This run uses the ASAP7 PDK with modified .lib files. The gates' delay, capacitance and power values were changed, so the results differ from those of the original ASAP7. The other PDK files (.lef, .gds, wire RC) are unchanged.

$ cat src/rtl/minimips_pkg.sv
// Shared MiniMIPS definitions: fetch FSM states, instruction field positions and opcodes.
package minimips_pkg;

  typedef enum logic [1:0] {
    IDLE = 2'd0,
    REQ  = 2'd1,
    BUF  = 2'd2
  } fetch_state_t;

  localparam int OP_MSB    = 15;
  localparam int OP_LSB    = 12;
  localparam int RS_MSB    = 11;
  localparam int RS_LSB    = 9;
  localparam int RT_MSB    = 8;
  localparam int RT_LSB    = 6;
  localparam int RD_MSB    = 5;
  localparam int RD_LSB    = 3;
  localparam int FUNCT_MSB = 2;
  localparam int FUNCT_LSB = 0;
  localparam int IMM_MSB   = 5;
  localparam int IMM_LSB   = 0;

  // Opcodes as decoded by main_control
  localparam logic [3:0] OPC_RTYPE = 4'h0;
  localparam logic [3:0] OPC_ADDI  = 4'h1;
  localparam logic [3:0] OPC_LW    = 4'h2;
  localparam logic [3:0] OPC_SW    = 4'h3;
  localparam logic [3:0] OPC_BEQ   = 4'h4;
  localparam logic [3:0] OPC_JMP   = 4'h5;
  localparam logic [3:0] OPC_LUI   = 4'h6;

endpackage

$ cat src/rtl/fetch_skid_buffer.sv
// One-entry holding slot for an instruction fetched while downstream was stalled.
module fetch_skid_buffer
  import minimips_pkg::*;
#(
  parameter int PC_W    = 16,
  parameter int INSTR_W = 16
) (
  input  logic               clk,
  input  logic               rst_n,
  input  logic               load,
  input  logic               drain,
  input  logic               flush,
  input  logic [INSTR_W-1:0] load_instr,
  input  logic [PC_W-1:0]    load_pc1,
  output logic               full,
  output logic [INSTR_W-1:0] instr,
  output logic [PC_W-1:0]    pc1
);

  // Flush wins so a redirect never lets a stale entry survive
  always_ff @(posedge clk) begin
    if (!rst_n) begin
      full  <= 1'b0;
      instr <= '0;
      pc1   <= '0;
    end else if (flush) begin
      full <= 1'b0;
    end else if (load) begin
      full  <= 1'b1;
      instr <= load_instr;
      pc1   <= load_pc1;
    end else if (drain) begin
      full <= 1'b0;
    end
  end

endmodule

$ cat src/rtl/fetch_decode_stage.sv
// MiniMIPS fetch + IF/ID register: PC, imem req/ack, skid buffer, branch flush, field split.
// Optional FETCH_PERF_EN adds saturating perf_fetched / perf_bubbles counters.
module fetch_decode_stage
  import minimips_pkg::*;
#(
  parameter int              PC_W     = 16,
  parameter int              INSTR_W  = 16,
  parameter logic [PC_W-1:0] RESET_PC = '0
) (
  input  logic               clk,
  input  logic               rst_n,
  output logic               imem_req,
  output logic [PC_W-1:0]    imem_addr,
  input  logic               imem_ack,
  input  logic [INSTR_W-1:0] imem_rdata,
  input  logic               stall,
  input  logic               branch_taken,
  input  logic [PC_W-1:0]    branch_target,
  output logic               valid,
  output logic [3:0]         op,
  output logic [2:0]         rs,
  output logic [2:0]         rt,
  output logic [2:0]         rd,
  output logic [2:0]         funct,
  output logic [5:0]         imm,
  output logic [PC_W-1:0]    pc_plus1
`ifdef FETCH_PERF_EN
  ,
  output logic [31:0]        perf_fetched,
  output logic [31:0]        perf_bubbles
`endif
);

  fetch_state_t       state, state_d;
  logic [PC_W-1:0]    fetch_pc, fetch_pc_d;
  logic [INSTR_W-1:0] ir, ir_d;
  logic               valid_d;
  logic [PC_W-1:0]    pc1, pc1_d;
  logic               pend, pend_d;
  logic [PC_W-1:0]    tgt, tgt_d;
  logic               buf_load, buf_drain, buf_flush, buf_full;
  logic [INSTR_W-1:0] buf_instr;
  logic [PC_W-1:0]    buf_pc1;

  fetch_skid_buffer #(.PC_W(PC_W), .INSTR_W(INSTR_W)) u_skid (
    .clk        (clk),
    .rst_n      (rst_n),
    .load       (buf_load),
    .drain      (buf_drain),
    .flush      (buf_flush),
    .load_instr (imem_rdata),
    .load_pc1   (fetch_pc + PC_W'(1)),
    .full       (buf_full),
    .instr      (buf_instr),
    .pc1        (buf_pc1)
  );

  always_ff @(posedge clk) begin
    if (!rst_n) begin
      state    <= IDLE;
      fetch_pc <= RESET_PC;
      ir       <= '0;
      valid    <= 1'b0;
      pc1      <= RESET_PC;
      pend     <= 1'b0;
      tgt      <= RESET_PC;
    end else begin
      state    <= state_d;
      fetch_pc <= fetch_pc_d;
      ir       <= ir_d;
      valid    <= valid_d;
      pc1      <= pc1_d;
      pend     <= pend_d;
      tgt      <= tgt_d;
    end
  end

  // Output register: a taken branch kills, a stall holds, otherwise a bubble unless overwritten below
  always_comb begin
    state_d    = state;
    fetch_pc_d = fetch_pc;
    ir_d       = ir;
    valid_d    = (stall && !branch_taken) ? valid : 1'b0;
    pc1_d      = pc1;
    pend_d     = pend;
    tgt_d      = tgt;
    buf_load   = 1'b0;
    buf_drain  = 1'b0;
    buf_flush  = 1'b0;
    imem_req   = 1'b0;
    case (state)
      IDLE: state_d = REQ;
      REQ: begin
        imem_req = 1'b1;
        if (imem_ack) begin
          if (branch_taken || pend) begin
            fetch_pc_d = branch_taken ? branch_target : tgt;
            pend_d     = 1'b0;
          end else if (!stall) begin
            ir_d       = imem_rdata;
            valid_d    = 1'b1;
            pc1_d      = fetch_pc + PC_W'(1);
            fetch_pc_d = fetch_pc + PC_W'(1);
          end else begin
            buf_load   = 1'b1;
            fetch_pc_d = fetch_pc + PC_W'(1);
            state_d    = BUF;
          end
        end else if (branch_taken) begin
          // The in-flight request must still complete; remember where to go afterwards
          pend_d = 1'b1;
          tgt_d  = branch_target;
        end
      end
      BUF: begin
        if (branch_taken) begin
          buf_flush  = 1'b1;
          fetch_pc_d = branch_target;
          state_d    = REQ;
        end else if (!stall && buf_full) begin
          buf_drain = 1'b1;
          ir_d      = buf_instr;
          pc1_d     = buf_pc1;
          valid_d   = 1'b1;
          state_d   = REQ;
        end
      end
      default: state_d = IDLE;
    endcase
  end

  assign imem_addr = fetch_pc;
  assign pc_plus1  = pc1;
  assign op        = ir[OP_MSB:OP_LSB];
  assign rs        = ir[RS_MSB:RS_LSB];
  assign rt        = ir[RT_MSB:RT_LSB];
  assign rd        = ir[RD_MSB:RD_LSB];
  assign funct     = ir[FUNCT_MSB:FUNCT_LSB];
  assign imm       = ir[IMM_MSB:IMM_LSB];

`ifdef FETCH_PERF_EN
  always_ff @(posedge clk) begin
    if (!rst_n) begin
      perf_fetched <= '0;
      perf_bubbles <= '0;
    end else begin
      if (valid && !stall && perf_fetched != '1)
        perf_fetched <= perf_fetched + 32'd1;
      if (state != IDLE && !valid && perf_bubbles != '1)
        perf_bubbles <= perf_bubbles + 32'd1;
    end
  end
`endif

endmodule

$ cat config.mk
export PLATFORM = asap7
export DESIGN_NAME = fetch_decode_stage
export DESIGN_NICKNAME = d
export VERILOG_FILES = /design/src/rtl/minimips_pkg.sv /design/src/rtl/fetch_skid_buffer.sv /design/src/rtl/fetch_decode_stage.sv
export SDC_FILE = /design/constraint.sdc
export NUM_CORES = 1
export LEC_CHECK = 0
export ABC_AREA = 1
export BC_NLDM_LIB_FILES = /design/modified/asap7sc7p5t_AO_RVT_FF_nldm_211120.lib /design/modified/asap7sc7p5t_INVBUF_RVT_FF_nldm_220122.lib /design/modified/asap7sc7p5t_OA_RVT_FF_nldm_211120.lib /design/modified/asap7sc7p5t_SIMPLE_RVT_FF_nldm_211120.lib /design/modified/asap7sc7p5t_SEQ_RVT_FF_nldm_220123.lib
export BUFFER_PORTS_ARGS = -buffer_cell BUFx2_ASAP7_75t_R
export CORE_MARGIN = 2.5
export CORE_UTILIZATION = 49
export CORNER = BC
export CTS_CLUSTER_SIZE = 30
export DETAILED_ROUTE_END_ITERATION = 10
export PLACE_DENSITY = 0.72
export SYNTH_ARGS = -nofsm -noshare
export SYNTH_HDL_FRONTEND = slang
export SYNTH_HIERARCHICAL = 1
export SYNTH_MINIMUM_KEEP_SIZE = 0
export SYNTH_SLANG_ARGS = --single-unit
export TNS_END_PERCENT = 100
$ cat constraint.sdc
# times in ps, capacitances in fF
create_clock -name clk -period 277 [get_ports clk]
set_input_delay 55.4 -clock clk [delete_from_list [all_inputs] [get_ports clk]]
set_output_delay 55.4 -clock clk [all_outputs]
set_load 1 [all_outputs]
$ cat asap7_excerpts/config.mk
# Some lines of asap7/config.mk
# A value set with ?= is a default, which the design's own settings replace.
export DONT_USE_CELLS          = *x1p*_ASAP7* *xp*_ASAP7*
export DONT_USE_CELLS          += SDF* ICG*
export IO_PLACER_H             ?= M4
export IO_PLACER_V             ?= M5
export MIN_ROUTING_LAYER       ?= M2
export MIN_CLK_ROUTING_LAYER   ?= M4
export MAX_ROUTING_LAYER       ?= M7
$ cat asap7_excerpts/tech.lef
# Some lines of asap7/lef/asap7_tech_1x_201209.lef
LAYER M2
  TYPE ROUTING ;
  DIRECTION HORIZONTAL ;
  WIDTH 0.018 ;
  PITCH 0.045 0.036 ;
END M2
LAYER M3
  TYPE ROUTING ;
  DIRECTION VERTICAL ;
  PITCH 0.036 ;
  WIDTH 0.018 ;
END M3
LAYER M4
  TYPE ROUTING ;
  DIRECTION HORIZONTAL ;
  PITCH 0.048 ;
  WIDTH 0.024 ;
END M4
LAYER M5
  TYPE ROUTING ;
  DIRECTION VERTICAL ;
  PITCH 0.048 ;
  WIDTH 0.024 ;
END M5
LAYER M6
  TYPE ROUTING ;
  DIRECTION HORIZONTAL ;
  PITCH 0.064 ;
  WIDTH 0.032 ;
END M6
LAYER M7
  TYPE ROUTING ;
  DIRECTION VERTICAL ;
  PITCH 0.064 ;
  WIDTH 0.032 ;
  TYPE ROUTING ;
  DIRECTION VERTICAL ;
END M7
# Some lines of asap7/lef/asap7sc7p5t_28_R_1x_220121a.lef
SITE asap7sc7p5t
  CLASS CORE ;
  SIZE 0.054 BY 0.270 ;
END asap7sc7p5t
$ cat asap7_excerpts/setRC.tcl
# Some lines of asap7/setRC.tcl
# Resistance in kohm and capacitance in fF, per um of wire. Final timing uses extracted values instead.
set_layer_rc -layer M2 -resistance 4.62311E-02 -capacitance 1.84542E-01
set_layer_rc -layer M3 -resistance 3.63251E-02 -capacitance 1.53955E-01
set_layer_rc -layer M4 -resistance 2.03083E-02 -capacitance 1.89434E-01
set_layer_rc -layer M5 -resistance 1.93005E-02 -capacitance 1.71593E-01
set_layer_rc -layer M6 -resistance 1.18619E-02 -capacitance 1.76146E-01
set_layer_rc -layer M7 -resistance 1.25311E-02 -capacitance 1.47030E-01
set_wire_rc -signal -resistance 3.23151E-02 -capacitance 1.73323E-01
set_wire_rc -clock -resistance 5.13971E-02 -capacitance 1.44549E-01
$ cat asap7_excerpts/modified/cells.lib
/* modified .lib (not the original values) */
/* An excerpt, not the whole library; the values are the modified ones that the flow read. It holds,
   for a selection of cell families, the type with the most instances after synthesis of run 1. Some
   cells of the worst setup path after layout of run 1 are included. Some of that path's arcs have
   their delay table, with only the index points near the path's slews and loads. The other tables
   are samples, cut to their first index points. All files have the units and conditions of the
   first. Everything else is left out. */
/* /design/modified/asap7sc7p5t_AO_RVT_FF_nldm_211120.lib (modified) */
library (asap7sc7p5t_AO_RVT_FF_nldm_211120) {
  delay_model : table_lookup;
  capacitive_load_unit (1,ff);
  leakage_power_unit : "1pW";
  time_unit : "1ps";
  voltage_unit : "1V";
  nom_voltage : 0.77;
  lu_table_template (delay_template_7x7_x1) {
    variable_1 : input_net_transition;
    variable_2 : total_output_net_capacitance;
  }
  power_lut_template (power_template_7x7_x1) {
    variable_1 : input_transition_time;
    variable_2 : total_output_net_capacitance;
  }
  cell (AOI21x1_ASAP7_75t_R) {
    area : 0.11664;
    leakage_power () {
      value : 130.076;
    }
    pin (Y) {
      direction : output;
      function : "(!A1 * !B) + (!A2 * !B)";
      max_capacitance : 23.04;
      timing () {
        related_pin : "A2";
        timing_sense : negative_unate;
        timing_type : combinational;
        cell_rise (delay_template_7x7_x1) {
          index_1 ("5, 10, 20, 40");
          index_2 ("0.36, 0.72, 1.44");
          values ( \
            "5.82476, 6.66684, 8.30539", \
            "6.83368, 7.7224, 9.38326", \
            "8.26754, 9.31436, 11.2333", \
            "10.343, 11.6045, 13.9292" \
          );
        }
      }
      internal_power () {
        related_pin : "B";
        when : "(!A1 * !A2)";
        rise_power (power_template_7x7_x1) {
          index_1 ("5, 10, 20");
          index_2 ("0.36, 0.72");
          values ( \
            "0.367024, 0.372428", \
            "0.360847, 0.363845", \
            "0.365644, 0.366717" \
          );
        }
      }
    }
    pin (A1) {
      direction : input;
      capacitance : 1.52494;
      rise_capacitance : 1.50463;
      fall_capacitance : 1.52494;
    }
    pin (A2) {
      direction : input;
      capacitance : 1.34042;
      rise_capacitance : 1.33927;
      fall_capacitance : 1.34042;
    }
    pin (B) {
      direction : input;
      capacitance : 1.52719;
      rise_capacitance : 1.52719;
      fall_capacitance : 1.52413;
    }
  }
}
/* /design/modified/asap7sc7p5t_INVBUF_RVT_FF_nldm_220122.lib (modified) */
library (asap7sc7p5t_INVBUF_RVT_FF_nldm_211120) {
  lu_table_template (delay_template_7x7_x1) {
    variable_1 : input_net_transition;
    variable_2 : total_output_net_capacitance;
  }
  cell (BUFx2_ASAP7_75t_R) {
    area : 0.0729;
    leakage_power () {
      value : 202.66;
    }
    pin (Y) {
      direction : output;
      function : "A";
      max_capacitance : 92.16;
    }
    pin (A) {
      direction : input;
      capacitance : 0.779007;
      rise_capacitance : 0.779007;
      fall_capacitance : 0.778553;
    }
  }
  cell (BUFx3_ASAP7_75t_R) {
    area : 0.08748;
    pin (Y) {
      direction : output;
      function : "A";
      max_capacitance : 92.16;
      timing () {
        related_pin : "A";
        timing_sense : positive_unate;
        timing_type : combinational;
        cell_rise (delay_template_7x7_x1) {
          index_1 ("5, 10");
          index_2 ("23.04, 46.08, 92.16");
          values ( \
            "33.6717, 55.2882, 98.4351", \
            "35.2508, 56.864, 100.013" \
          );
        }
      }
    }
    pin (A) {
      direction : input;
      capacitance : 0.936243;
      rise_capacitance : 0.936044;
      fall_capacitance : 0.936243;
    }
  }
  cell (INVx1_ASAP7_75t_R) {
    area : 0.04374;
    leakage_power () {
      value : 79.9097;
    }
    pin (Y) {
      direction : output;
      function : "!A";
      max_capacitance : 46.08;
    }
    pin (A) {
      direction : input;
      capacitance : 0.663205;
      rise_capacitance : 0.663168;
      fall_capacitance : 0.663205;
    }
  }
  cell (INVx2_ASAP7_75t_R) {
    area : 0.05832;
    pin (Y) {
      direction : output;
      function : "!A";
      max_capacitance : 92.16;
      timing () {
        related_pin : "A";
        timing_sense : negative_unate;
        timing_type : combinational;
        cell_rise (delay_template_7x7_x1) {
          index_1 ("5, 10");
          index_2 ("1.44, 2.88, 5.76");
          values ( \
            "4.84225, 6.76677, 10.5966", \
            "6.21468, 8.44398, 12.2071" \
          );
        }
      }
    }
    pin (A) {
      direction : input;
      capacitance : 1.28084;
      rise_capacitance : 1.27991;
      fall_capacitance : 1.28084;
    }
  }
}
/* /design/modified/asap7sc7p5t_OA_RVT_FF_nldm_211120.lib (modified) */
library (asap7sc7p5t_OA_RVT_FF_nldm_211120) {
  lu_table_template (delay_template_7x7_x1) {
    variable_1 : input_net_transition;
    variable_2 : total_output_net_capacitance;
  }
  power_lut_template (power_template_7x7_x1) {
    variable_1 : input_transition_time;
    variable_2 : total_output_net_capacitance;
  }
  cell (OAI21x1_ASAP7_75t_R) {
    area : 0.11664;
    leakage_power () {
      value : 150.182;
    }
    pin (Y) {
      direction : output;
      function : "(!A1 * !A2) + (!B)";
      max_capacitance : 46.08;
      timing () {
        related_pin : "A1";
        timing_sense : negative_unate;
        timing_type : combinational;
        cell_rise (delay_template_7x7_x1) {
          index_1 ("5, 10, 20");
          index_2 ("0.72, 1.44");
          values ( \
            "5.56559, 6.96423", \
            "6.66455, 8.04124", \
            "8.49859, 10.2014" \
          );
        }
      }
      internal_power () {
        related_pin : "B";
        when : "(!A1 * A2)";
        rise_power (power_template_7x7_x1) {
          index_1 ("5, 10");
          index_2 ("0.72, 1.44");
          values ( \
            "0.448331, 0.457", \
            "0.437945, 0.443176" \
          );
        }
      }
    }
    pin (A1) {
      direction : input;
      capacitance : 1.27639;
      rise_capacitance : 1.27639;
      fall_capacitance : 1.26167;
    }
    pin (A2) {
      direction : input;
      capacitance : 1.11129;
      rise_capacitance : 1.10994;
      fall_capacitance : 1.11129;
    }
    pin (B) {
      direction : input;
      capacitance : 1.42026;
      rise_capacitance : 1.41962;
      fall_capacitance : 1.42026;
    }
  }
}
/* /design/modified/asap7sc7p5t_SIMPLE_RVT_FF_nldm_211120.lib (modified) */
library (asap7sc7p5t_SIMPLE_RVT_FF_nldm_250407) {
  lu_table_template (delay_template_7x7) {
    variable_1 : input_net_transition;
    variable_2 : total_output_net_capacitance;
  }
  cell (AND2x4_ASAP7_75t_R) {
    area : 0.1458;
    pin (Y) {
      direction : output;
      function : "(A * B)";
      max_capacitance : 184.32;
      timing () {
        related_pin : "A";
        timing_sense : positive_unate;
        timing_type : combinational;
        cell_fall (delay_template_7x7) {
          index_1 ("5, 10, 20");
          index_2 ("2.88, 5.76");
          values ( \
            "11.703, 13.5325", \
            "13.0957, 14.9256", \
            "15.8044, 17.6329" \
          );
        }
      }
    }
    pin (A) {
      direction : input;
      capacitance : 1.10572;
      rise_capacitance : 1.10572;
      fall_capacitance : 1.08357;
    }
    pin (B) {
      direction : input;
      capacitance : 1.06555;
      rise_capacitance : 1.06366;
      fall_capacitance : 1.06555;
    }
  }
  cell (AND3x1_ASAP7_75t_R) {
    area : 0.08748;
    cell_leakage_power : 133.478;
    leakage_power () {
      value : 133.478;
    }
    pin (Y) {
      direction : output;
      function : "(A * B * C)";
      max_capacitance : 46.08;
    }
    pin (A) {
      direction : input;
      capacitance : 0.640256;
      rise_capacitance : 0.639374;
      fall_capacitance : 0.640256;
    }
    pin (B) {
      direction : input;
      capacitance : 0.600198;
      rise_capacitance : 0.600198;
      fall_capacitance : 0.58925;
    }
    pin (C) {
      direction : input;
      capacitance : 0.632509;
      rise_capacitance : 0.632509;
      fall_capacitance : 0.620808;
    }
  }
  cell (NAND2x1_ASAP7_75t_R) {
    area : 0.08748;
    cell_leakage_power : 101.502;
    leakage_power () {
      value : 101.502;
    }
    pin (Y) {
      direction : output;
      function : "(!A) + (!B)";
      max_capacitance : 46.08;
      timing () {
        related_pin : "A";
        timing_sense : negative_unate;
        timing_type : combinational;
        cell_rise (delay_template_7x7) {
          index_1 ("5, 10");
          index_2 ("0.72, 1.44, 2.88");
          values ( \
            "6.9019, 8.68391, 12.1479", \
            "8.36064, 10.1533, 13.6409" \
          );
        }
      }
    }
    pin (A) {
      direction : input;
      capacitance : 1.28399;
      rise_capacitance : 1.28399;
      fall_capacitance : 1.24392;
    }
    pin (B) {
      direction : input;
      capacitance : 1.28585;
      rise_capacitance : 1.28394;
      fall_capacitance : 1.28585;
    }
  }
  cell (NOR2x1_ASAP7_75t_R) {
    area : 0.08748;
    cell_leakage_power : 105.049;
    leakage_power () {
      value : 105.049;
    }
    pin (Y) {
      direction : output;
      function : "(!A * !B)";
      max_capacitance : 46.08;
      timing () {
        related_pin : "B";
        timing_sense : negative_unate;
        timing_type : combinational;
        cell_fall (delay_template_7x7) {
          index_1 ("160, 320");
          index_2 ("0.72, 1.44");
          values ( \
            "20.9878, 27.7713", \
            "27.0696, 36.1228" \
          );
        }
      }
    }
    pin (A) {
      direction : input;
      capacitance : 1.44896;
      rise_capacitance : 1.40016;
      fall_capacitance : 1.44896;
    }
    pin (B) {
      direction : input;
      capacitance : 1.46857;
      rise_capacitance : 1.46857;
      fall_capacitance : 1.46597;
    }
  }
  cell (OR2x2_ASAP7_75t_R) {
    area : 0.08748;
    cell_leakage_power : 189.034;
    leakage_power () {
      value : 189.034;
    }
    pin (Y) {
      direction : output;
      function : "(A) + (B)";
      max_capacitance : 92.16;
      timing () {
        related_pin : "A";
        timing_sense : positive_unate;
        timing_type : combinational;
        cell_rise (delay_template_7x7) {
          index_1 ("5, 10, 20");
          index_2 ("1.44, 2.88");
          values ( \
            "14.9979, 17.4709", \
            "16.6366, 19.1033", \
            "19.7252, 22.1918" \
          );
        }
      }
    }
    pin (A) {
      direction : input;
      capacitance : 0.556895;
      rise_capacitance : 0.544666;
      fall_capacitance : 0.556895;
    }
    pin (B) {
      direction : input;
      capacitance : 0.554881;
      rise_capacitance : 0.554881;
      fall_capacitance : 0.554327;
    }
  }
  cell (XOR2x2_ASAP7_75t_R) {
    area : 0.16038;
    cell_leakage_power : 283.896;
    leakage_power () {
      value : 283.896;
    }
    pin (Y) {
      direction : output;
      function : "(A * !B) + (!A * B)";
      max_capacitance : 92.16;
      timing () {
        related_pin : "A";
        timing_sense : non_unate;
        timing_type : combinational;
        cell_rise (delay_template_7x7) {
          index_1 ("5, 10");
          index_2 ("1.44, 2.88");
          values ( \
            "27.2262, 30.2733", \
            "28.9557, 32.0076" \
          );
        }
      }
    }
    pin (A) {
      direction : input;
      capacitance : 1.09541;
      rise_capacitance : 1.01059;
      fall_capacitance : 1.09541;
    }
    pin (B) {
      direction : input;
      capacitance : 1.18991;
      rise_capacitance : 1.18991;
      fall_capacitance : 1.18272;
    }
  }
}
/* /design/modified/asap7sc7p5t_SEQ_RVT_FF_nldm_220123.lib (modified) */
library (asap7sc7p5t_SEQ_RVT_FF_nldm_220123) {
  lu_table_template (delay_template_7x7) {
    variable_1 : input_net_transition;
    variable_2 : total_output_net_capacitance;
  }
  power_lut_template (passive_power_template_7x1) {
    variable_1 : input_transition_time;
  }
  cell (DFFHQNx1_ASAP7_75t_R) {
    area : 0.2916;
    leakage_power () {
      value : 209.47;
    }
    pin (QN) {
      direction : output;
      function : "IQN";
      max_capacitance : 46.08;
      timing () {
        related_pin : "CLK";
        timing_sense : non_unate;
        timing_type : rising_edge;
        cell_rise (delay_template_7x7) {
          index_1 ("20, 40");
          index_2 ("2.88, 5.76, 11.52");
          values ( \
            "47.6041, 56.9046, 73.1807", \
            "51.3883, 60.6877, 76.9636" \
          );
        }
      }
    }
    pin (CLK) {
      direction : input;
      capacitance : 0.756914;
      rise_capacitance : 0.750301;
      fall_capacitance : 0.756914;
      internal_power () {
        when : "(!D * !QN)";
        fall_power (passive_power_template_7x1) {
          index_1 ("5, 10");
          values ( \
            "0.883225, 0.876096" \
          );
        }
      }
    }
    pin (D) {
      direction : input;
      capacitance : 0.900957;
      rise_capacitance : 0.900957;
      fall_capacitance : 0.897921;
    }
    ff (IQN,IQNN) {
      clocked_on : "CLK";
      next_state : "!D";
    }
  }
}
# results with the modified .lib
# ---- Word-level counts from Yosys, hierarchy flattened
# Cells that the tools add are included.
dict set report totals {
  register_bits 101
  latchBits 0
  mem_bits_rw 0
  rom_bits 0
  word_cells 86
  mem_count 0
}
dict set report classes {
  n_addsub 1
  mul 0
  n_div 0
  magnitude_cmp 0
  eq_ne 11
  shift 0
  muxes 45
  bitwise_logic 3
  reduce_logical 16
}
# operator count
set op_table {}
lappend op_table {{$mux 16} 14}
lappend op_table {{$pmux 16 s2} 3}
lappend op_table {{$mux 1} 21}
lappend op_table {{$add 16x1->16 const B} 1}
lappend op_table {{$ne 2x2->1 const B} 7}
lappend op_table {{$mux 2} 5}
lappend op_table {{$pmux 2 s3} 1}
lappend op_table {{$reduce_and 3->1} 2}
lappend op_table {{$reduce_and 6->1} 1}
lappend op_table {{$reduce_bool 2->1} 3}
lappend op_table {{$reduce_and 2->1} 2}
lappend op_table {{$reduce_and 4->1} 1}
lappend op_table {{$ne 3x3->1 const B} 1}
lappend op_table {{$not 1->1} 3}
lappend op_table {{$eq 2x1->1 const B} 1}
lappend op_table {{$eq 2x2->1 const B} 1}
lappend op_table {{$logic_and 1x1->1} 2}
lappend op_table {{$logic_not 1->1} 2}
lappend op_table {{$logic_not 2->1} 1}
lappend op_table {{$ne 2x1->1 const B} 1}
lappend op_table {{$pmux 1 s2} 1}
lappend op_table {{$reduce_or 2->1} 1}
lappend op_table {{$logic_or 1x1->1} 1}

# ---- Depth between registers and ports, before layout
# Gate-level depths: netlist of run 1.
dict set report logic_depth {
  depth_word 7
  mapped_depth 9
  mapped_depth_nobuf 8
}

# ---- Hierarchy
# The synthesis of run 1 kept the hierarchy.
# mod instances cells_each area_each_um2
set modules_own_cells {}
lappend modules_own_cells {fetch_decode_stage 1 561 64.575}
lappend modules_own_cells {fetch_skid_buffer 1 184 26.681}

# ---- Worst setup path after synthesis of run 1
# OpenSTA, ideal clock, no wires.
dict set report synth_timing {
  kind {input to register}
  start {in stall}
  end {reg ir[10]}
  setup_ps 15.5
  arrival_ps 189.6
  path_slack_ps 71.9
  stages 9
  path_buffers 2
  path_cell_list {INVx1 NAND2x1 OA21x2 AO21x1 NOR2x2 INVx3 BUFx12f BUFx12f AOI21x1}
}
dict set report synth_between {
  elab_chain_cells 4
  elab_cells_between_ends 5
}
# element line_no
set synth_rtl {}
lappend synth_rtl {{from (decl)} fetch_decode_stage.sv:16} ;# input logic stall,
lappend synth_rtl {{$logic_not 1->1} fetch_decode_stage.sv:120} ;# end else if (!stall && buf_full) begin
lappend synth_rtl {{$logic_and 1x1->1} fetch_decode_stage.sv:120}
lappend synth_rtl {{$ne 2x2->1 (no source line)} n/a}
lappend synth_rtl {{$reduce_and 6->1 (no source line) (*)} n/a}
lappend synth_rtl {{to (signal assigned)} fetch_decode_stage.sv:70} ;# ir <= ir_d;
lappend synth_rtl {{to (decl)} fetch_decode_stage.sv:36} ;# logic [INSTR_W-1:0] ir, ir_d;
# Every way passes the cells marked *; elsewhere a longest branch is shown, timed or not.
# A chain may end at the register's enable or synchronous reset.

# ---- Worst setup path after layout of run 1
dict set report layout_timing {
  start {reg state[1]}
  end {reg fetch_pc[4], in the netlist imem_addr[4]}
}
dict set report layout_between {
  elab_chain_cells 3
  elab_cells_between_ends 7
}
# element line_no
set layout_rtl {}
lappend layout_rtl {{from (decl)} fetch_decode_stage.sv:34} ;# fetch_state_t state, state_d;
lappend layout_rtl {{from (signal assigned)} fetch_decode_stage.sv:68} ;# state <= state_d;
lappend layout_rtl {{$eq 2x2->1 or $eq 2x1->1 (tied branches)} fetch_decode_stage.sv:91} ;# case (state)
lappend layout_rtl {{$ne 2x2->1 (no source line) or $reduce_bool 2->1 (tied branches)} n/a}
lappend layout_rtl {{$reduce_and 3->1 (no source line)} n/a}
lappend layout_rtl {{to (signal assigned)} fetch_decode_stage.sv:69} ;# fetch_pc <= fetch_pc_d;
lappend layout_rtl {{to (decl)} fetch_decode_stage.sv:35} ;# logic [PC_W-1:0] fetch_pc, fetch_pc_d;
# Parallel ways exist; a longest one is shown, timed or not.

# ---- The excerpt's cells in the synthesized netlist of run 1
# cell_type count total_area_um2
set synth_cells_by_type {}
lappend synth_cells_by_type {INVx1 115 5.030}
lappend synth_cells_by_type {AOI21x1 111 12.947}
lappend synth_cells_by_type {DFFHQNx1 101 29.452}
lappend synth_cells_by_type {OAI21x1 67 7.815}
lappend synth_cells_by_type {NAND2x1 47 4.112}
lappend synth_cells_by_type {BUFx2 38 2.770}
lappend synth_cells_by_type {AND3x1 35 3.062}
lappend synth_cells_by_type {NOR2x1 18 1.575}
lappend synth_cells_by_type {XOR2x2 7 1.123}
lappend synth_cells_by_type {BUFx3 6 0.525}
lappend synth_cells_by_type {INVx2 3 0.175}
lappend synth_cells_by_type {AND2x4 2 0.292}
lappend synth_cells_by_type {OR2x2 2 0.175}
lappend synth_cells_by_type {{types not in the excerpt (17)} 193 22.205}
lappend synth_cells_by_type {{all cells} 745 91.256}

# ---- Worst setup path after layout of run 1, arc by arc
# With extracted wires. A load is pins plus wire; the timer also models wire resistance, so a delay can differ from the table's value at that load.
dict set report layout_path_start {
  kind {register to register}
  launch_clock_arrival_ps 57.4
}
# cell_type pins edges wire_delay_in_ps input_slew_ps fanout load_cap_fF arc_delay_ps out_arrival_ps
set layout_path_arcs {}
lappend layout_path_arcs {DFFHQNx1 CLK->QN rise->rise 0.0 28.2 5 4.71 54.7 112.2}
lappend layout_path_arcs {INVx2 A->Y rise->fall 0.5 38.7 3 3.24 12.9 125.7}
lappend layout_path_arcs {AND2x4 A->Y fall->fall 0.1 16.6 5 4.50 15.8 141.5}
lappend layout_path_arcs {INVx2 A->Y fall->rise 0.3 8.4 2 1.82 6.3 148.1}
lappend layout_path_arcs {BUFx3 A->Y rise->rise 0.1 7.8 46 61.78 46.3 194.5}
lappend layout_path_arcs {NOR2x1 B->Y rise->fall 46.2 201.5 1 0.89 24.3 265.0}
lappend layout_path_arcs {AO21x1 B->Y fall->fall 0.1 35.1 1 1.43 20.1 285.2}
lappend layout_path_arcs {AOI21x1 A2->Y fall->rise 0.1 12.3 1 1.11 9.0 294.3}
dict set report layout_capture {
  arrival_ps 294.4
  required_time_ps 323.6
  path_slack_ps 29.2
}

# results with the modified .lib
==> results of run 1 <==
[power groups by stage]
stage	clock network, mW	logic (mW)	registers [mW]
floorplan	0	0.245	0.758
global placement	0	0.305	0.759
detailed placement	0	0.307	0.760
CTS	0.422	0.308	0.734
global route	0.440	0.320	0.735
finish	0.418	0.306	0.733
[through the flow]
| stage | std cells | hold slack, ps | power, mW |
|---|---|---|---|
| 3_5_place_dp | 894 | 37.4 | 1.07 |
| 4_1_cts | 910 | 8.40 | 1.46 |
| 5_1_grt | 910 | 6.96 | 1.50 |
| 2_1_floorplan | 745 | 35.3 | 1.00 |
| 3_3_place_gp | 894 | 36.5 | 1.06 |
| 6_report | 910 | 11.0 | 1.46 |
[cells in the mapped netlist]
| library cell | number | area, um2 |
|---|---|---|
| INVx4 | 2 | 0.175 |
| AOI21x1 | 111 | 12.9 |
| AND3x1 | 35 | 3.06 |
| BUFx12f | 5 | 1.31 |
| INVx11 | 1 | 0.190 |
| NAND2x1 | 47 | 4.11 |
| NAND3x1 | 36 | 5.77 |
| XOR2x2 | 7 | 1.12 |
| BUFx3 | 6 | 0.525 |
| AND2x2 | 20 | 1.75 |
| BUFx6f | 8 | 1.17 |
| DFFHQNx1 | 101 | 29.5 |
| OR2x2 | 2 | 0.175 |
| AOI221x1 | 1 | 0.204 |
| AND3x2 | 1 | 0.102 |
| AND4x1 | 6 | 0.612 |
| OA211x2 | 16 | 1.87 |
| BUFx2 | 38 | 2.77 |
| NOR2x2 | 1 | 0.146 |
| INVx6 | 1 | 0.117 |
| AO21x1 | 72 | 6.30 |
| NOR2x1 | 18 | 1.57 |
| OAI21x1 | 67 | 7.81 |
| INVx3 | 1 | 0.0729 |
| INVx1 | 115 | 5.03 |
| AND2x4 | 2 | 0.292 |
| OA21x2 | 18 | 1.84 |
| BUFx4f | 2 | 0.233 |
| AOI211x1 | 2 | 0.350 |
| INVx2 | 3 | 0.175 |
[registers in the layout, summed over array words and instances (netlist names), 2 cells and up]
| signal | count |
|---|---|
| imem_addr | 16 |
| ir | 16 |
| pc_plus1 | 16 |
| state | 2 |
| tgt | 16 |
| u_skid/instr | 16 |
| u_skid/pc1 | 16 |
[kinds of logic (layout without fill, tap and decap cells)]
family,after synthesis,after routing,synth area share
XOR/XNOR,7,7,0.0123
buffers and inverters,182,249,0.129
flip-flops,101,101,0.323
AO/OA/AOI/OAI,287,287,0.343
AND/OR/NAND/NOR,168,168,0.193
[per-layer routing]
metal	vias to the layer above	track usage
M7	-	0
M6	0	0
M5	0	0.0184
M4	70	0.0248
M3	360	0.131
M2	3413	0.154
M1	2571	-
[worst paths after layout]
path                            cells past startpoint      from           end  slack (ps)
worst max-delay path                                7  state[1]  imem_addr[4]          29
worst min-delay path                                3     rst_n         valid          11
worst max register to register                      7  state[1]  imem_addr[4]          29
worst min register to register                      1     ir[8]         ir[8]          38
[worst max-delay path, delay by kind of cell, from the launching register on]
| kind | cells | cell delay [ps] |
|---|---|---|
| compound gates | 2 | 29 |
| buf+inv | 3 | 65 |
| simple gates | 2 | 40 |
| flops | 1 | 55 |
[final cells by class]
class	instances	area [um2]
fillers	967	81.9
repair buffers	110	8.40
clock inverters	4	0.379
well taps	98	2.86
flip-flops and latches	101	29.5
multi-input cells	462	50.0
clock buffers	12	1.22
inverters	123	5.77
==> impl_metrics.py, run 1 <==
metrics = {
    "outcome": {
        "status": "finished, final reports clean",
    },
    "timing": {
        "worst_pin_slew_ps": 203,
        "fin_tns_setup_ps": 0,
        "max_slew_margin": 0.365,
        "min_period_ps": 248,
        "finalHoldViolations": 0,
        "slew_viol_final": 0,
        "fmax_mhz": 4040,
        "period_share": 0.895,
        "setup_slack_ps": 29.2,
        "skew_ps": 4.90,
        "rsz0062_at_grt": "false",
        "setup_viol": 0,
    },
    "worst_setup_path": {
        "critPathLaunchType": "flip-flop",
        "crit_arrival_ps": 294,
        "cp_slowest_cell": "DFFHQNx1",
        "critical-path-max-stage-delay_ps": 55,
        "crit_chain": "INVx2 -> AND2x4 -> INVx2 -> BUFx3 -> NOR2x1 -> AO21x1 -> AOI21x1",
        "worstSetupPathType": "reg -> reg",
        "cp_max_fo": 46,
        "required_ps": 324,
        "end_kind": "flip-flop",
        "crit_top_cell": "INVx2",
    },
    "detailed_routing": {
        "dr_wl_m3_um": 912,
        "top_layer": "M5",
        "routedWlPerCell_um": 2.13,
        "postRouteAntennaNets": 0,
        "routed_wl_um": 1940,
        "vias": 6414,
        "m4_wirelength_um": 174,
        "drt-pass1-iter-count": 4,
        "wl_m2_um": 779,
        "dr.first_iter.drc_count": 81,
        "vias_per_cell": 7.05,
        "drc": 0,
    },
    "power_and_ir_drop": {
        "pwr-share-comb": 0.210,
        "swShare": 0.303,
        "p_int_mw": 1.02,
        "p_leak_nw": 100,
        "p_switching_uw": 442,
        "peakVddDrop_mv": 4.10,
        "p_per_area_nw_per_um2": 14900,
        "p_seq_frac": 0.503,
        "clockPowerShare": 0.287,
    },
    "finish": {
        "insertedDiodeCount": 0,
        "area_growth_pct": 7.53,
        "layout_commonest_cell": "INVx1",
        "finalInstanceArea_um2": 98.1,
        "nets": 844,
        "drive_above_1_share": 0.249,
        "final_core_util": 0.545,
        "layout_common_cells": "INVx1 (114), AOI21x1 (111), DFFHQNx1 (101)",
    },
    "clock_network": {
        "cts_resized": 0,
        "htreeDepth": 3,
        "tritoncts": "done",
        "cts.sinks": 101,
        "clk_path_buf_depth": 2,
        "cts_buffers": 9,
        "cts_hold_buf": 0,
        "cts_root_buf": "BUFx4",
        "postCtsSetupBuffers": 0,
        "clk_pin_slew_worst_paths_ps": 28,
        "clkLatencyLatePin_ps": 58,
    },
    "worst_hold_path": {
        "holdCritPathClass": "in -> reg",
    },
    "floorplan": {
        "ioPinCount": 93,
        "die_w_um": 18.6,
        "fp.coreArea_um2": 180,
        "die_h_um": 18.6,
        "start_util": 0.507,
        "die_area_um2": 348,
        "row_count": 49,
    },
    "place": {
        "placed_area_um2": 96.5,
        "dpl.hpwl_um": 1460,
        "pre_cts_slack_ps": 13.5,
        "numPortBuffers": 92,
        "place_congestion": 0.591,
    },
    "global_route": {
        "grt_pass1_vias": 5971,
        "grt_pass1_wl_um": 3070,
        "grt_overflow": 0,
        "grt_start_max_net_pins": 47,
        "grt.total_usage": 0.0676,
    },
    "synthesis": {
        "syn_nets": 782,
        "syn_area_um2": 91.3,
        "ys_seq_area_frac": 0.323,
        "ys_types": 30,
        "ys_seq_elements": 101,
        "synth_cells": 745,
        "synth_area_per_cell_um2": 0.122,
        "synth_warnings": 33,
    },
    "run": {
        "cap_violations": 0,
    },
}
No activity file was read; power rests on OpenSTA's default activity.
==> inputs of run 2 (changes only) <==
--- a/config.mk
+++ b/config.mk
@@ -14,6 +14,7 @@
 export CTS_CLUSTER_SIZE = 30
 export DETAILED_ROUTE_END_ITERATION = 10
 export PLACE_DENSITY = 0.72
+export RECOVER_POWER = 25
 export SYNTH_ARGS = -nofsm -noshare
 export SYNTH_HDL_FRONTEND = slang
 export SYNTH_HIERARCHICAL = 1
# results with the modified .lib
==> impl_metrics.py, run 2 (synthesis gave the netlist of run 1 again) <==
metrics = {
    "timing": {
        "fmax_mhz": 4030,
        "worst_pin_slew_ps": 203,
        "slew_viol_final": 0,
        "setup_viol": 0,
        "rsz0062_at_grt": "false",
        "min_period_ps": 248,
        "max_slew_margin": 0.365,
        "period_share": 0.895,
        "finalHoldViolations": 0,
        "skew_ps": 4.91,
        "fin_tns_setup_ps": 0,
        "hold_ws_ps": 10.9,
    },
    "finish": {
        "insertedDiodeCount": 0,
        "nets": 844,
        "area_growth_pct": 7.43,
        "layout_common_cells": "INVx1 (115), AOI21x1 (111), DFFHQNx1 (101)",
        "layout.cells.non_filler": 910,
        "finalInstanceArea_um2": 98.0,
        "layout_commonest_cell": "INVx1",
        "drive_above_1_share": 0.248,
    },
    "floorplan": {
        "fp.coreArea_um2": 180,
        "die_h_um": 18.6,
        "row_count": 49,
        "start_util": 0.507,
        "ioPinCount": 93,
        "die_w_um": 18.6,
        "die_area_um2": 348,
    },
    "worst_hold_path": {
        "holdCritPathClass": "in -> reg",
    },
    "place": {
        "placed_area_um2": 96.5,
        "placed_cells": 894,
        "place_congestion": 0.591,
        "dpl.hpwl_um": 1460,
        "numPortBuffers": 92,
    },
    "detailed_routing": {
        "drt-pass1-iter-count": 4,
        "routed_wl_um": 1940,
        "vias": 6409,
        "postRouteAntennaNets": 0,
        "drc": 0,
        "dr.first_iter.drc_count": 81,
        "vias_per_cell": 7.04,
        "routedWlPerCell_um": 2.13,
    },
    "global_route": {
        "grt_overflow": 0,
        "grt.total_usage": 0.0676,
        "grt_pass1_vias": 5971,
        "grt_start_max_net_pins": 47,
        "grt_pass1_wl_um": 3070,
    },
    "run": {
        "cap_violations": 0,
    },
    "power_and_ir_drop": {
        "p_per_area_nw_per_um2": 14900,
        "total_power_mw": 1.46,
        "p_leak_nw": 99.9,
        "clockPowerShare": 0.287,
        "swShare": 0.303,
        "pwr-share-comb": 0.210,
        "p_seq_frac": 0.503,
        "p_switching_uw": 441,
        "p_int_mw": 1.02,
        "peakVddDrop_mv": 4.10,
    },
    "worst_setup_path": {
        "critPathLaunchType": "flip-flop",
        "worstSetupPathType": "reg -> reg",
        "end_kind": "flip-flop",
        "cp_max_fo": 46,
        "crit_arrival_ps": 294,
        "required_ps": 324,
    },
    "clock_network": {
        "cts_resized": 0,
        "tritoncts": "done",
        "clkLatencyLatePin_ps": 58,
        "clk_pin_slew_worst_paths_ps": 28,
        "cts.sinks": 101,
        "cts_buffers": 9,
        "cts_hold_buf": 0,
        "postCtsSetupBuffers": 0,
        "htreeDepth": 3,
        "cts_root_buf": "BUFx4",
        "clk_path_buf_depth": 2,
    },
    "outcome": {
        "status": "finished, final reports clean",
    },
}
[run 2: metal layers]
metal,vias to the layer above,share of wire,wire length [um],GRT usage
M1,2571,-,-,-
M2,3416,0.40,779,0.154
M6,0,0,0,0
M7,-,0,0,0
M5,0,0.037,72,0.0184
M4,70,0.090,174,0.0248
M3,352,0.47,911,0.131
[run 2: power by group through the flow]
stage	logic (mW)	registers [mW]	clock network, mW
CTS	0.308	0.734	0.422
floorplan	0.245	0.758	0
finish	0.306	0.733	0.418
global route	0.319	0.735	0.440
detailed placement	0.307	0.760	0
global placement	0.305	0.759	0
[run 2: through the flow]
stage | util | worst slack (ps)
after global placement | 0.536 | 16.6
after CTS | 0.545 | 39.8
after floorplan | - | 71.9
after detailed placement | 0.536 | 13.5
final | 0.545 | 29.1
after global routing | 0.545 | 25.4
[run 2: worst max-delay path, cell delays in order, from the launching register on]
cell	delay, ps
DFFHQNx1	55
INVx2	13
AND2x4	16
INVx2	6
BUFx3	46
NOR2x1	24
AO21x1	20
AOI21x1	9
[run 2: final timing paths]
check | from | endpoint | slack [ps] | depth (start not counted)
worst min-delay path | rst_n | valid | 11 | 3
worst min register to register | ir[8] | ir[8] | 38 | 1
worst max register to register | state[1] | imem_addr[4] | 29 | 7
worst max-delay path | state[1] | imem_addr[4] | 29 | 7
[run 2: area by class of cell]
class / instances / area [um2]
Timing Repair Buffer: 110 / 8.38
Multi-Input combinational cell: 462 / 50.0
Tap cell: 98 / 2.86
Clock buffer: 12 / 1.22
Clock inverter: 4 / 0.379
Fill cell: 970 / 82.0
Inverter: 123 / 5.70
Sequential cell: 101 / 29.5
==> inputs of run 3 (changes only) <==
--- a/config.mk
+++ b/config.mk
@@ -5,7 +5,6 @@
 export SDC_FILE = /design/constraint.sdc
 export NUM_CORES = 1
 export LEC_CHECK = 0
-export ABC_AREA = 1
 export BC_NLDM_LIB_FILES = /design/modified/asap7sc7p5t_AO_RVT_FF_nldm_211120.lib /design/modified/asap7sc7p5t_INVBUF_RVT_FF_nldm_220122.lib /design/modified/asap7sc7p5t_OA_RVT_FF_nldm_211120.lib /design/modified/asap7sc7p5t_SIMPLE_RVT_FF_nldm_211120.lib /design/modified/asap7sc7p5t_SEQ_RVT_FF_nldm_220123.lib
 export BUFFER_PORTS_ARGS = -buffer_cell BUFx2_ASAP7_75t_R
 export CORE_MARGIN = 2.5
@@ -13,7 +12,7 @@
 export CORNER = BC
 export CTS_CLUSTER_SIZE = 30
 export DETAILED_ROUTE_END_ITERATION = 10
-export PLACE_DENSITY = 0.72
+export PLACE_DENSITY = 0.73
 export RECOVER_POWER = 25
 export SYNTH_ARGS = -nofsm -noshare
 export SYNTH_HDL_FRONTEND = slang
# results with the modified .lib
==> impl_metrics.py, run 3 <==
metrics = {
    "floorplan": {
        "row_count": 46,
        "die_area_um2": 311,
        "ioPinCount": 93,
        "die_w_um": 17.6,
        "die_h_um": 17.6,
        "fp.coreArea_um2": 156,
        "start_util": 0.501,
    },
    "worst_hold_path": {
        "holdCritPathClass": "in -> reg",
    },
    "place": {
        "numPortBuffers": 92,
        "placed_area_um2": 84.5,
        "place_congestion": 0.537,
        "dpl.hpwl_um": 1330,
    },
    "outcome": {
        "status": "finished, final reports clean",
    },
    "clock_network": {
        "clk_pin_slew_worst_paths_ps": 32,
        "clkLatencyLatePin_ps": 60,
        "cts.sinks": 101,
        "cts_hold_buf": 0,
        "cts_buffers": 9,
        "cts_root_buf": "BUFx4",
        "htreeDepth": 3,
        "cts_resized": 0,
        "tritoncts": "done",
        "postCtsSetupBuffers": 0,
        "clk_path_buf_depth": 2,
    },
    "timing": {
        "rsz0062_at_grt": "false",
        "worst_pin_slew_ps": 115,
        "skew_ps": 4.75,
        "fin_tns_setup_ps": 0,
        "setup_viol": 0,
        "hold_ws_ps": 8.87,
        "slew_viol_final": 0,
        "max_slew_margin": 0.642,
        "period_share": 0.918,
        "fmax_mhz": 3930,
        "finalHoldViolations": 0,
        "min_period_ps": 254,
    },
    "power_and_ir_drop": {
        "p_switching_uw": 410,
        "peakVddDrop_mv": 5.52,
        "p_int_uw": 978,
        "swShare": 0.295,
        "p_seq_frac": 0.518,
        "p_per_area_nw_per_um2": 15900,
        "p_leak_nw": 101,
        "total_power_mw": 1.39,
        "clockPowerShare": 0.326,
        "pwr-share-comb": 0.156,
    },
    "worst_setup_path": {
        "required_ps": 329,
        "worstSetupPathType": "reg -> reg",
        "crit_chain": "INVx1 -> OR3x1 -> INVx1 -> BUFx3 -> OR3x1 -> OA211x2",
        "cp_slowest_cell": "DFFHQNx1",
        "crit_arrival_ps": 306,
        "cp_max_fo": 32,
        "critical-path-max-stage-delay_ps": 60,
        "end_kind": "flip-flop",
        "critPathLaunchType": "flip-flop",
    },
    "synthesis": {
        "synth_area_leaders": "DFFHQNx1 (38%), OA211x2 (13%), OA21x2 (7.2%)",
        "synth_xor_area_frac": 0.0247,
        "synthSimpleGateAreaFrac": 0.193,
        "synth-compound-area-share": 0.291,
        "ys_seq_area_frac": 0.376,
        "netlist_top_cells_count": "DFFHQNx1 (101), INVx1 (94), OA211x2 (84), OA21x2 (55), BUFx2 (48)",
        "ys.flop_type": "DFFHQNx1",
        "syn_nets": 681,
        "ys_seq_elements": 101,
        "synth_largest_area_cell": "DFFHQNx1",
        "yosysMostFrequentCell": "DFFHQNx1",
        "syn_area_um2": 78.4,
        "synth_cells": 644,
        "synth_area_per_cell_um2": 0.122,
        "synth_warnings": 33,
        "synth-adder-area-share": 0,
        "synth_top_area_frac": 0.376,
        "async_flop_share": 0,
        "synth_comb_area_leader": "compound AO/OA/AOI/OAI gates",
        "ys_types": 34,
    },
    "finish": {
        "layout_common_cells": "DFFHQNx1 (101), INVx1 (94), BUFx2 (93)",
        "area_growth_pct": 11.4,
        "drive_above_1_share": 0.449,
        "layout_commonest_cell": "DFFHQNx1",
        "insertedDiodeCount": 0,
        "finalInstanceArea_um2": 87.3,
        "nets": 740,
    },
    "detailed_routing": {
        "drt-pass1-iter-count": 4,
        "dr.first_iter.drc_count": 123,
        "routed_wl_um": 1830,
        "vias_per_cell": 7.50,
        "vias": 6002,
        "postRouteAntennaNets": 0,
        "drc": 0,
        "routedWlPerCell_um": 2.28,
    },
    "global_route": {
        "grt_pass1_wl_um": 2830,
        "grt_start_max_net_pins": 38,
        "grt_pass1_vias": 5502,
        "grt_overflow": 0,
        "grt.total_usage": 0.0701,
    },
    "run": {
        "cap_violations": 0,
    },
}
==> run 3: power by group through the flow <==
stage	registers, mW	clock network, mW	logic, mW
floorplan	0.743	0	0.167
finish	0.719	0.452	0.217
detailed placement	0.745	0	0.217
global route	0.721	0.470	0.227
global placement	0.744	0	0.215
CTS	0.719	0.454	0.217
==> run 3: worst paths after layout <==
kind	start	slack, ps	depth (start not counted)	end
worst max register to register	state[0]	23	6	u_skid/instr[14]
worst min register to register	u_skid/instr[13]	48	2	u_skid/instr[13]
worst max-delay path	state[0]	23	6	u_skid/instr[14]
worst min-delay path	branch_target[0]	9	2	tgt[0]
==> run 3: metal layers <==
metal	GRT usage	vias to the layer above	wire length (um)	share of wire
M7	0	-	0	0
M6	0	0	0	0
M5	0.0232	0	81	0.044
M4	0.0266	71	215	0.12
M3	0.136	367	836	0.46
M2	0.156	3217	693	0.38
M1	-	2347	-	-
==> run 3: kinds of logic (layout without fill, tap and decap cells) <==
group / count (synthesis) / after routing
XOR/XNOR: 12 / 12
AO/OA/AOI/OAI: 210 / 210
buffers and inverters: 156 / 220
AND/OR/NAND/NOR: 165 / 165
flip-flops: 101 / 101
==> run 3: critical path: cells and delay by family (launching register included) <==
| family | cells | cell delay [ps] |
|---|---|---|
| AO/OA/AOI/OAI | 1 | 14 |
| AND/OR/NAND/NOR | 2 | 70 |
| buffers and inverters | 3 | 93 |
| flip-flops | 1 | 60 |
==> run 3: final cells by class <==
type,instances,area [um2]
Inverter,96,4.26
Sequential cell,101,29.5
Fill cell,806,69.0
Timing Repair Buffer,108,8.21
Tap cell,92,2.68
Clock inverter,7,1.91
Clock buffer,9,0.919
Multi-Input combinational cell,387,39.9
==> run 3: per-stage QoR <==
step,utilization,worst slack (ps),instances
after global routing,0.559,14.3,800
after floorplan,-,24.5,644
after detailed placement,0.541,27.1,784
after CTS,0.559,27.6,800
after global placement,0.541,36.6,784
final,0.559,22.8,800
